**src/rtl/ex_mem_skid.sv**
```systemverilog
// ex_mem_skid: 2-entry FIFO buffering execute-stage results for the memory stage
module ex_mem_skid #(
    parameter int DATA_W = 16,
    parameter int REG_W  = 3
) (
    input  logic              clk,
    input  logic              rst,
    input  logic              in_valid,
    output logic              in_ready,
    input  logic [DATA_W-1:0] in_data,
    input  logic [REG_W-1:0]  in_rd,
    input  logic              in_wen,
    input  logic              flush,
    output logic              out_valid,
    input  logic              out_ready,
    output logic [DATA_W-1:0] out_data,
    output logic [REG_W-1:0]  out_rd,
    output logic              out_wen,
    output logic [1:0]        count
);
    localparam int E_W = DATA_W + REG_W + 1;
    logic [E_W-1:0] mem [2];
    logic           wr_ptr, rd_ptr, push, pop;
    assign in_ready  = (count != 2'd2) && !flush;
    assign out_valid = (count != 2'd0) && !flush;
    assign push      = in_valid && in_ready;
    assign pop       = out_valid && out_ready;
    // payload is forced to zero whenever the buffer is empty
    assign {out_data, out_rd, out_wen} = (count == 2'd0) ? '0 : mem[rd_ptr];
    always_ff @(posedge clk) begin
        if (rst) begin
            mem[0] <= '0;
            mem[1] <= '0;
            wr_ptr <= 1'b0;
            rd_ptr <= 1'b0;
            count  <= 2'd0;
        end else if (flush) begin
            wr_ptr <= 1'b0;
            rd_ptr <= 1'b0;
            count  <= 2'd0;
        end else begin
            if (push) begin
                mem[wr_ptr] <= {in_data, in_rd, in_wen};
                wr_ptr      <= !wr_ptr;
            end
            if (pop) rd_ptr <= !rd_ptr;
            count <= count + {1'b0, push} - {1'b0, pop};
        end
    end
endmodule

```
**config.mk**
```make
export PLATFORM = asap7
export DESIGN_NAME = ex_mem_skid
export DESIGN_NICKNAME = d
export VERILOG_FILES = /design/src/rtl/ex_mem_skid.sv
export SDC_FILE = /design/constraint.sdc
export NUM_CORES = 1
export LEC_CHECK = 0
export BUFFER_PORTS_ARGS = -buffer_cell BUFx4_ASAP7_75t_R
export CORE_ASPECT_RATIO = 0.8
export CORE_MARGIN = 1
export CORE_UTILIZATION = 60
export CORNER = WC
export CTS_BUF_LIST = BUFx4_ASAP7_75t_R
export CTS_CLUSTER_DIAMETER = 30
export DETAILED_ROUTE_END_ITERATION = 7
export MAX_ROUTING_LAYER = M5
export PLACE_DENSITY = 0.91
export SLEW_MARGIN = 0
export SYNTH_ARGS = -nofsm -noshare
export SYNTH_HDL_FRONTEND = slang
export SYNTH_SLANG_ARGS = --single-unit
```
**constraint.sdc**
```tcl
# times in ps, capacitances in fF
create_clock -name clk -period 1084 [get_ports clk]
set_clock_uncertainty 10 [all_clocks]
set_input_delay 325.2 -clock clk [delete_from_list [all_inputs] [get_ports clk]]
set_output_delay 325.2 -clock clk [all_outputs]
set_load 0.5 [all_outputs]
```
==> run metrics, run 1 <==
1st-iter DRT viols=72; Yosys warnings=1; post-route antenna net violation count=0; clock network fraction of total power=0.301; worst setup margin=308 ps; Clock Tree Buf Depth=2; Hold Vio Cnt, Final=0; RSZ-0062 raised after global routing=false; share of cells above drive strength 1=0.551; largest net degree at the start of global routing=41; WP buf/inv=1; Remaining DRCs=0; Post CTS Setup Buffer Count=0; Slowest cell on crit path=DFFHQNx1; Cell Area, Synth=32.6 sq um; nets=296; Worst Max-Slew Pin Slew=268 ps; hold buffer count at cts=0; P&R area growth vs syn=11.7%; overall routing resource usage=0.105; syn_nets=280; worst ir drop on vdd=665 uV; main area contributors after synthesis=DFFHQNx1, OA211x2, AO22x2; top cell type's share of synthesized area=0.402; clock sink total=45; cts bufs inserted=5; setup_tns=0 ps; first-pass GRT wire length=916 microns; kind of critical path=flip-flop to primary output; Via Count=2166; setup violators final=0; number of global-route vias before repair=2069; DR WL/cell=1.72 microns; Internal Power=55.3 uW; min Tclk post-route=776 ps; FP Rows=24; TritonCTS clock tree=built; crit-path max FO=22; commonest non-fill, non-tap cell in the layout=BUFx4; Gate power share=0.122; dpl hpwl=366 microns; post-synth top area cell=DFFHQNx1; TritonRoute pass-1 iters=3; register area share after synthesis=0.402; Switching Share=0.222; Critical Path RT=749 ps; Worst EP arrival=441 ps; gpl congestion=0.545; max_cap viols=0; GR Overflow Total=0; PortBufs=48; ant diodes=0; CP Cell Sequence=NAND2x1 -> OA211x2 -> BUFx4; num ports=49; CP endpoint kind=primary output; status=complete, no violations; fill cell count=258; fmax=1290 MHz; Initial Util=0.614; clk root buf=BUFx4; NetSw=15.9 uW; width of the die=10.2 microns; Post-Route WL=551 microns; Pwr Density=1970 nW/um^2; post-cts resize count=0; register bit total from synthesis=45; final clock period utilization by the worst path=0.716; most frequent cells in the layout=BUFx4, INVx1, DFFHQNx1; P_leak=0.555 uW; die footprint=88.1 sq um; sequential share of power=0.577; vias per cell=6.77; post-synthesis area per instance=0.128 sq um; clock latency on the worst-skew pair=80 ps; crit-path leading delay family=flip-flops; Place WS=323 ps; Worst setup SP type=flip-flop; H-tree Lvls=2; clock-pin transition on the worst setup and hold timing paths=34 ps; worst rel slew slack=0.162; Final Max Tran Viols=0; die height=8.60 microns; Core ar.=53.2 sq um; Netlist cell types=20; WHS=95.0 ps; Post-Syn Instances=255; peak per-stage delay on the critical path=122 ps; Hold Path Class=flip-flop to flip-flop
cells in the mapped netlist:
cell type  count
AO21x2        19
AOI21x1        2
INVx5          1
NOR3x1         2
OA211x2       41
NAND2x1       21
NOR2x1         3
BUFx3          3
AO22x2        20
INVx1         45
BUFx2         30
DFFHQNx1      45
AND3x1         2
AO221x1        1
BUFx6f         6
AO21x1         2
OA21x2         5
AND2x2         5
AO211x2        1
XNOR2x2        1
worst reg2reg max path: stages (launching register included):
cell and delay, ps:
DFFHQNx1 123, INVx5 25, AO211x2 101, NOR3x1 136, AO22x2 80
through the flow:
step / util / total power, uW / cell area (sq um) / cells
floorplan: - / 49.1 / 32.6 / 255
global placement: 0.670 / 51.6 / 35.6 / 312
detailed placement: 0.670 / 51.7 / 35.6 / 312
CTS: 0.685 / 71.7 / 36.5 / 320
global route: 0.685 / 73.2 / 36.5 / 320
finish: 0.685 / 71.7 / 36.5 / 320
final cells by class:
cell class              instances  area (sq um)  share of cell area
repair buffers                 48          4.90               0.134
flip-flops and latches         45          13.1               0.360
multi-input cells             125          14.1               0.388
clock buffers                   8         0.816              0.0224
inverters                      46          2.07              0.0568
well taps                      48          1.40              0.0384
state kept, by name, summed over array words and instances, names as in the netlist, named ones only:
signal	flops
wr_ptr	1
count	2
rd_ptr	1
mem	40
cell families (layout without fill, tap and decap cells):
| kind of cell | count (synthesis) | count (layout) | share of synthesized area |
|---|---|---|---|
| xor+xnor | 1 | 1 | 0.00491 |
| flops | 45 | 45 | 0.402 |
| simple gates | 33 | 33 | 0.0929 |
| compound gates | 91 | 91 | 0.335 |
| buf+inv | 85 | 102 | 0.165 |
path summary, 6_finish.rpt:
check / to / slack [ps] / cells after the start / start
min: mem[0][17]$_SDFFCE_PN0P_ / 95 / 2 / mem[0][17]$_SDFFCE_PN0P_
max reg2reg: mem[0][10]$_SDFFCE_PN0P_ / 606 / 4 / count[1]$_SDFF_PP0_
min reg2reg: mem[0][17]$_SDFFCE_PN0P_ / 95 / 2 / mem[0][17]$_SDFFCE_PN0P_
max: out_data[1] / 308 / 3 / count[0]$_SDFF_PP0_
metal layers:
layer  up-vias  share of wire  global-route usage  routed length (microns)
M7           -              0                   -                        0
M6           0              0                   -                        0
M5           0          0.047              0.0333                       26
M4          37          0.085              0.0239                       47
M3         118           0.47               0.151                      259
M2        1141           0.39               0.186                      217
M1         870              -                   -                        -
power groups by stage:
stage / logic (uW) / clock network, uW / registers (uW)
6_report: 8.76 / 21.6 / 41.4
5_1_grt: 9.19 / 22.6 / 41.4
4_1_cts: 8.77 / 21.5 / 41.4
3_5_place_dp: 8.73 / 0 / 42.9
3_3_place_gp: 8.64 / 0 / 42.9
2_1_floorplan: 6.69 / 0 / 42.4
Note: power is estimated with default switching activity, not from simulation.
==> run 2, diff against run 1 <==
ABC_AREA = 1   (was unset)
CORE_UTILIZATION = 52   (was 60)
PLACE_DENSITY = 0.85   (was 0.91)
clock period = 663 ps   (was 1084 ps; I/O delays follow)
==> run 2 against run 1 <==
Effect of this change:
- wire length down 7.8%
- global-route usage down 1.6 points
- largest power group unchanged
- die area up 11%
==> run metrics, run 2 <==
status=complete, no violations; min Tclk post-route=620 ps; final clock period utilization by the worst path=0.935; clock sink total=45; post-synthesis area per instance=0.125 sq um; commonest non-fill, non-tap cell in the layout=BUFx4; hold wc startpoint=rd_ptr$_SDFFE_PP0P_; grt peak-use layer=M2; GR M3 Demand/Resource=0.131; TritonCTS clock tree=built; clock-pin transition on the worst setup and hold timing paths=35 ps; syn_nets=284; first-pass GRT wire length=844 microns; TritonRoute pass-1 iters=4; kind of critical path=flip-flop to primary output; Worst Max-Slew Pin Slew=190 ps; Post-Route WL=508 microns; Via Count=2035; share of cells above drive strength 1=0.394; number of global-route vias before repair=1960; worst ir drop on vdd=1060 uV; setup_tns=0 ps; Netlist cell types=22; fmax=1610 MHz; crit-path leading delay family=flip-flops; FP Rows=25; H-tree Lvls=2; gpl congestion=0.541; Multi-input gate area=14.7 sq um; PortBufs=48; Worst EP arrival=411 ps; max FFs per register=40; P&R area growth vs syn=13.6%; R2R cell count=7; register area share after synthesis=0.406; GR M4 Demand/Resource=0.0182; CP Cell Sequence=BUFx6f -> NAND2x1 -> OA211x2 -> BUFx4; Hold Vio Cnt, Final=0; die footprint=97.8 sq um; Critical Path RT=454 ps; GR Overflow Total=0; P_leak=0.548 uW; flop2flop setup slack=172 ps; main area contributors after synthesis=DFFHQNx1, NOR2x1, NAND2x1; crit-path max FO=24; Stages on worst setup path=4; post-synth top area cell=DFFHQNx1; count leader, synth=DFFHQNx1; Pwr Density=3110 nW/um^2; dpl hpwl=357 microns; Initial Util=0.547; die height=9.05 microns; Register Area=13.1 sq um; asr flop ratio synth=0; CP endpoint kind=primary output; max_cap viols=0; peak per-stage delay on the critical path=143 ps; register bit total from synthesis=45; setup violators final=0; vias per cell=6.13; Post-Syn Instances=259; fill cell count=318; Final Power=114 uW; ant diodes=0; width of the die=10.8 microns; top cell type's share of synthesized area=0.406; Most flops, register=mem; WP buf/inv=2; overall routing resource usage=0.0892; Hold Path Class=flip-flop to flip-flop; clock latency on the worst-skew pair=81 ps; hold buffer count at cts=0; cts bufs inserted=5; largest registers=mem (40), count (2); Post-synth top cells=DFFHQNx1, NOR2x1, BUFx2; R2R Path Start=count[1]$_SDFF_PP0_; nets=306; Post CTS Setup Buffer Count=0; Remaining DRCs=0; Worst setup SP type=flip-flop; Core ar.=59.0 sq um; post-route antenna net violation count=0; Final Max Tran Viols=0; RSZ-0062 raised after global routing=false; clk root buf=BUFx4; num ports=49; Slowest cell on crit path=DFFHQNx2; Yosys warnings=1; worst rel slew slack=0.408; largest net degree at the start of global routing=25; DR WL/cell=1.53 microns; critical path endpoint=out_wen; Clock Tree Buf Depth=2; WHS=94.7 ps; R2R Path End=mem[0][3]$_SDFFCE_PN0P_; most frequent cells in the layout=BUFx4, DFFHQNx1, NOR2x1; Cell Area, Synth=32.3 sq um; 1st-iter DRT viols=37; top_reg_cell synth=DFFHQNx1; M2 GRT Util=0.153
==> run 2: timing repair <==
item / in CTS / in global routing
gates resized for setup: 0 / 1
endpoints found under the hold margin: 0 / 0
endpoints found under the setup margin: 0 / 20
==> run 2: kinds of logic after synthesis <==
group / count (synthesis) / synth area share
AO/OA/AOI/OAI: 72 / 0.234
flip-flops: 45 / 0.406
buffers and inverters: 65 / 0.141
AND/OR/NAND/NOR: 77 / 0.219
==> run 2: final cells by class <==
cell class / instances / share of cell area
timing repair buffer: 52 / 0.145
sequential: 45 / 0.358
multi-input combinational: 149 / 0.401
clock inverter: 2 / 0.00318
inverter: 28 / 0.0362
tap: 50 / 0.0397
clock buffer: 6 / 0.0167
==> run 2: how the worst min path moves through the flow <==
stage | endpoint | slack [ps] | cells after the start
floorplan | mem[1][0]$_SDFFCE_PN0P_ | 92 | 2
global placement | mem[1][16]$_SDFFCE_PN0P_ | 96 | 2
detailed placement | mem[1][5]$_SDFFCE_PN0P_ | 96 | 2
CTS | flip-flop | 95 | 2
global route | flip-flop | 95 | 2
finish | flip-flop | 95 | 2
==> run 2: power breakdown <==
| part | switching (uW) | internal, uW |
|---|---|---|
| registers | 1.67 | 65.6 |
| logic | 6.26 | 7.05 |
| clock network | 19.5 | 13.4 |
| total | 27.4 | 86.0 |
==> run 2: routing by layer <==
metal,up-vias,routed length [microns]
M1,853,-
M2,1051,211
M6,0,0
M3,97,229
M7,-,0
M5,0,29
M4,34,38
==> run 2: tightest hold or removal path, delay by kind of cell, from the launching register on <==
family	cells	cell delay, ps
compound gates	1	36
flops	1	79
buf+inv	1	17
==> run 2: through the flow <==
step / instances / area (sq um) / util / setup WS [ps]
2_1_floorplan: 259 / 32.3 / - / 187
3_3_place_gp: 324 / 35.9 / 0.608 / 109
3_5_place_dp: 324 / 35.9 / 0.608 / 104
4_1_cts: 332 / 36.6 / 0.620 / 9.32
5_1_grt: 332 / 36.7 / 0.621 / 27.2
6_report: 332 / 36.7 / 0.621 / 43.3
==> run 3, diff against run 2 <==
CAP_MARGIN = 20   (was unset)
MAX_ROUTING_LAYER = unset   (was M5)
==> run 3 against run 2 <==
Effect of this change:
- critical path depth stayed put
- via count is 1.9% lower
- cell area is 0.12% lower
- critical path type unchanged
==> run metrics, run 3 (synthesis results as in run 2) <==
setup_tns=0 ps; largest registers=mem (40), count (2); GR Overflow Total=0; Final Max Tran Viols=0; fmax=1600 MHz; status=complete, no violations; min Tclk post-route=623 ps; FP Rows=25; worst ir drop on vdd=1090 uV; DR WL/cell=1.55 microns; TritonRoute pass-1 iters=3; design area=36.6 sq um; Worst Max-Slew Pin Slew=187 ps; cts bufs inserted=5; width of the die=10.8 microns; post-route antenna net violation count=0; largest net degree at the start of global routing=25; P_leak=0.548 uW; die footprint=97.8 sq um; crit-path max FO=24; Hold Path Class=flip-flop to flip-flop; Gate power share=0.122; share of cells above drive strength 1=0.394; Most flops, register=mem; first-pass GRT wire length=841 microns; 1st-iter DRT viols=58; CP endpoint kind=primary output; kind of critical path=flip-flop to primary output; clk root buf=BUFx4; placed instance area=35.9 sq um; gpl congestion=0.525; R2R Path Start=count[1]$_SDFF_PP0_; most frequent cells in the layout=BUFx4, DFFHQNx1, NOR2x1; die height=9.05 microns; TritonCTS clock tree=built; Clock Tree Buf Depth=2; Remaining DRCs=0; max_cap viols=0; Internal Power=84.2 uW; Worst EP arrival=415 ps; Worst setup SP type=flip-flop; setup violators final=0; max FFs per register=40; hold wc startpoint=rd_ptr$_SDFFE_PP0P_; Initial Util=0.547; Pwr Density=3070 nW/um^2; PortBufs=48; number of global-route vias before repair=2016; H-tree Lvls=2; clock-pin transition on the worst setup and hold timing paths=37 ps; clock network fraction of total power=0.280; clock sink total=45; ant diodes=0; Via Count=1996; final clock period utilization by the worst path=0.940; nets=306; num ports=49; commonest non-fill, non-tap cell in the layout=BUFx4; Switching Share=0.246; Post-Route WL=513 microns; dpl hpwl=365 microns; worst rel slew slack=0.416; NetSw=27.7 uW; vias per cell=6.01; clock latency on the worst-skew pair=80 ps; Core ar.=59.0 sq um; sequential share of power=0.599; RSZ-0062 raised after global routing=false; Hold Vio Cnt, Final=0; P&R area growth vs syn=13.5%; Critical Path RT=454 ps; overall routing resource usage=0.0685
==> run 3: cell count changes in the layout (fill, tap and decap cells not counted), sizes merged <==
cell,previous run,this run
BUF,58,57
INV,30,31
==> run 3: power groups by stage <==
stage	Sequential, uW	Clock [uW]	Combinational (uW)
3_5_place_dp	69.9	0	13.8
2_1_floorplan	69.6	0	10.1
4_1_cts	67.3	31.8	13.8
5_1_grt	67.4	34.0	14.3
6_report	67.3	31.4	13.7
3_3_place_gp	69.9	0	13.7
==> run 3: area by class of cell <==
| class | instances | area (sq um) |
|---|---|---|
| Inverter | 28 | 1.33 |
| Sequential cell | 45 | 13.1 |
| Tap cell | 50 | 1.46 |
| Multi-Input combinational cell | 149 | 14.7 |
| Clock inverter | 3 | 0.175 |
| Clock buffer | 5 | 0.510 |
| Fill cell | 329 | 22.4 |
| Timing Repair Buffer | 52 | 5.34 |
==> run 3: routing by layer <==
| metal | vias up | global-route usage | wire [microns] |
|---|---|---|---|
| M7 | - | 0 | 0 |
| M6 | 0 | 0 | 0 |
| M5 | 0 | 0.0314 | 31 |
| M4 | 31 | 0.0276 | 47 |
| M3 | 97 | 0.133 | 227 |
| M2 | 1015 | 0.143 | 206 |
| M1 | 853 | - | - |
==> run 3: worst paths after layout <==
| check | depth (start not counted) | endpoint | slack [ps] |
|---|---|---|---|
| worst max-delay path | 4 | out_data[3] | 40 |
| worst min-delay path | 2 | flip-flop | 95 |
| worst min register to register | 2 | flip-flop | 95 |
| worst max register to register | 7 | mem[0][7]$_SDFFCE_PN0P_ | 177 |
==> run 3: through the flow <==
step	utilization	power [uW]	hold slack (ps)	setup slack, ps	instances
2_1_floorplan	-	79.8	92.5	187	259
3_3_place_gp	0.608	83.6	96.3	108	324
3_5_place_dp	0.608	83.7	96.3	104	324
4_1_cts	0.620	113	94.7	5.70	332
5_1_grt	0.620	116	95.9	23.1	332
6_report	0.620	112	95.2	39.6	332
==> run 3: repair_timing <==
item,in CTS,in global routing
setup buffers,0,0
resized for setup,0,1
hold buffers,0,0
setup endpoints to repair,0,20
==> run 3: worst max-delay path, cell delays in order, from the launching register on <==
cell and delay, ps:
DFFHQNx2 143, BUFx6f 68, NAND2x1 20, OA211x2 57, BUFx4 41
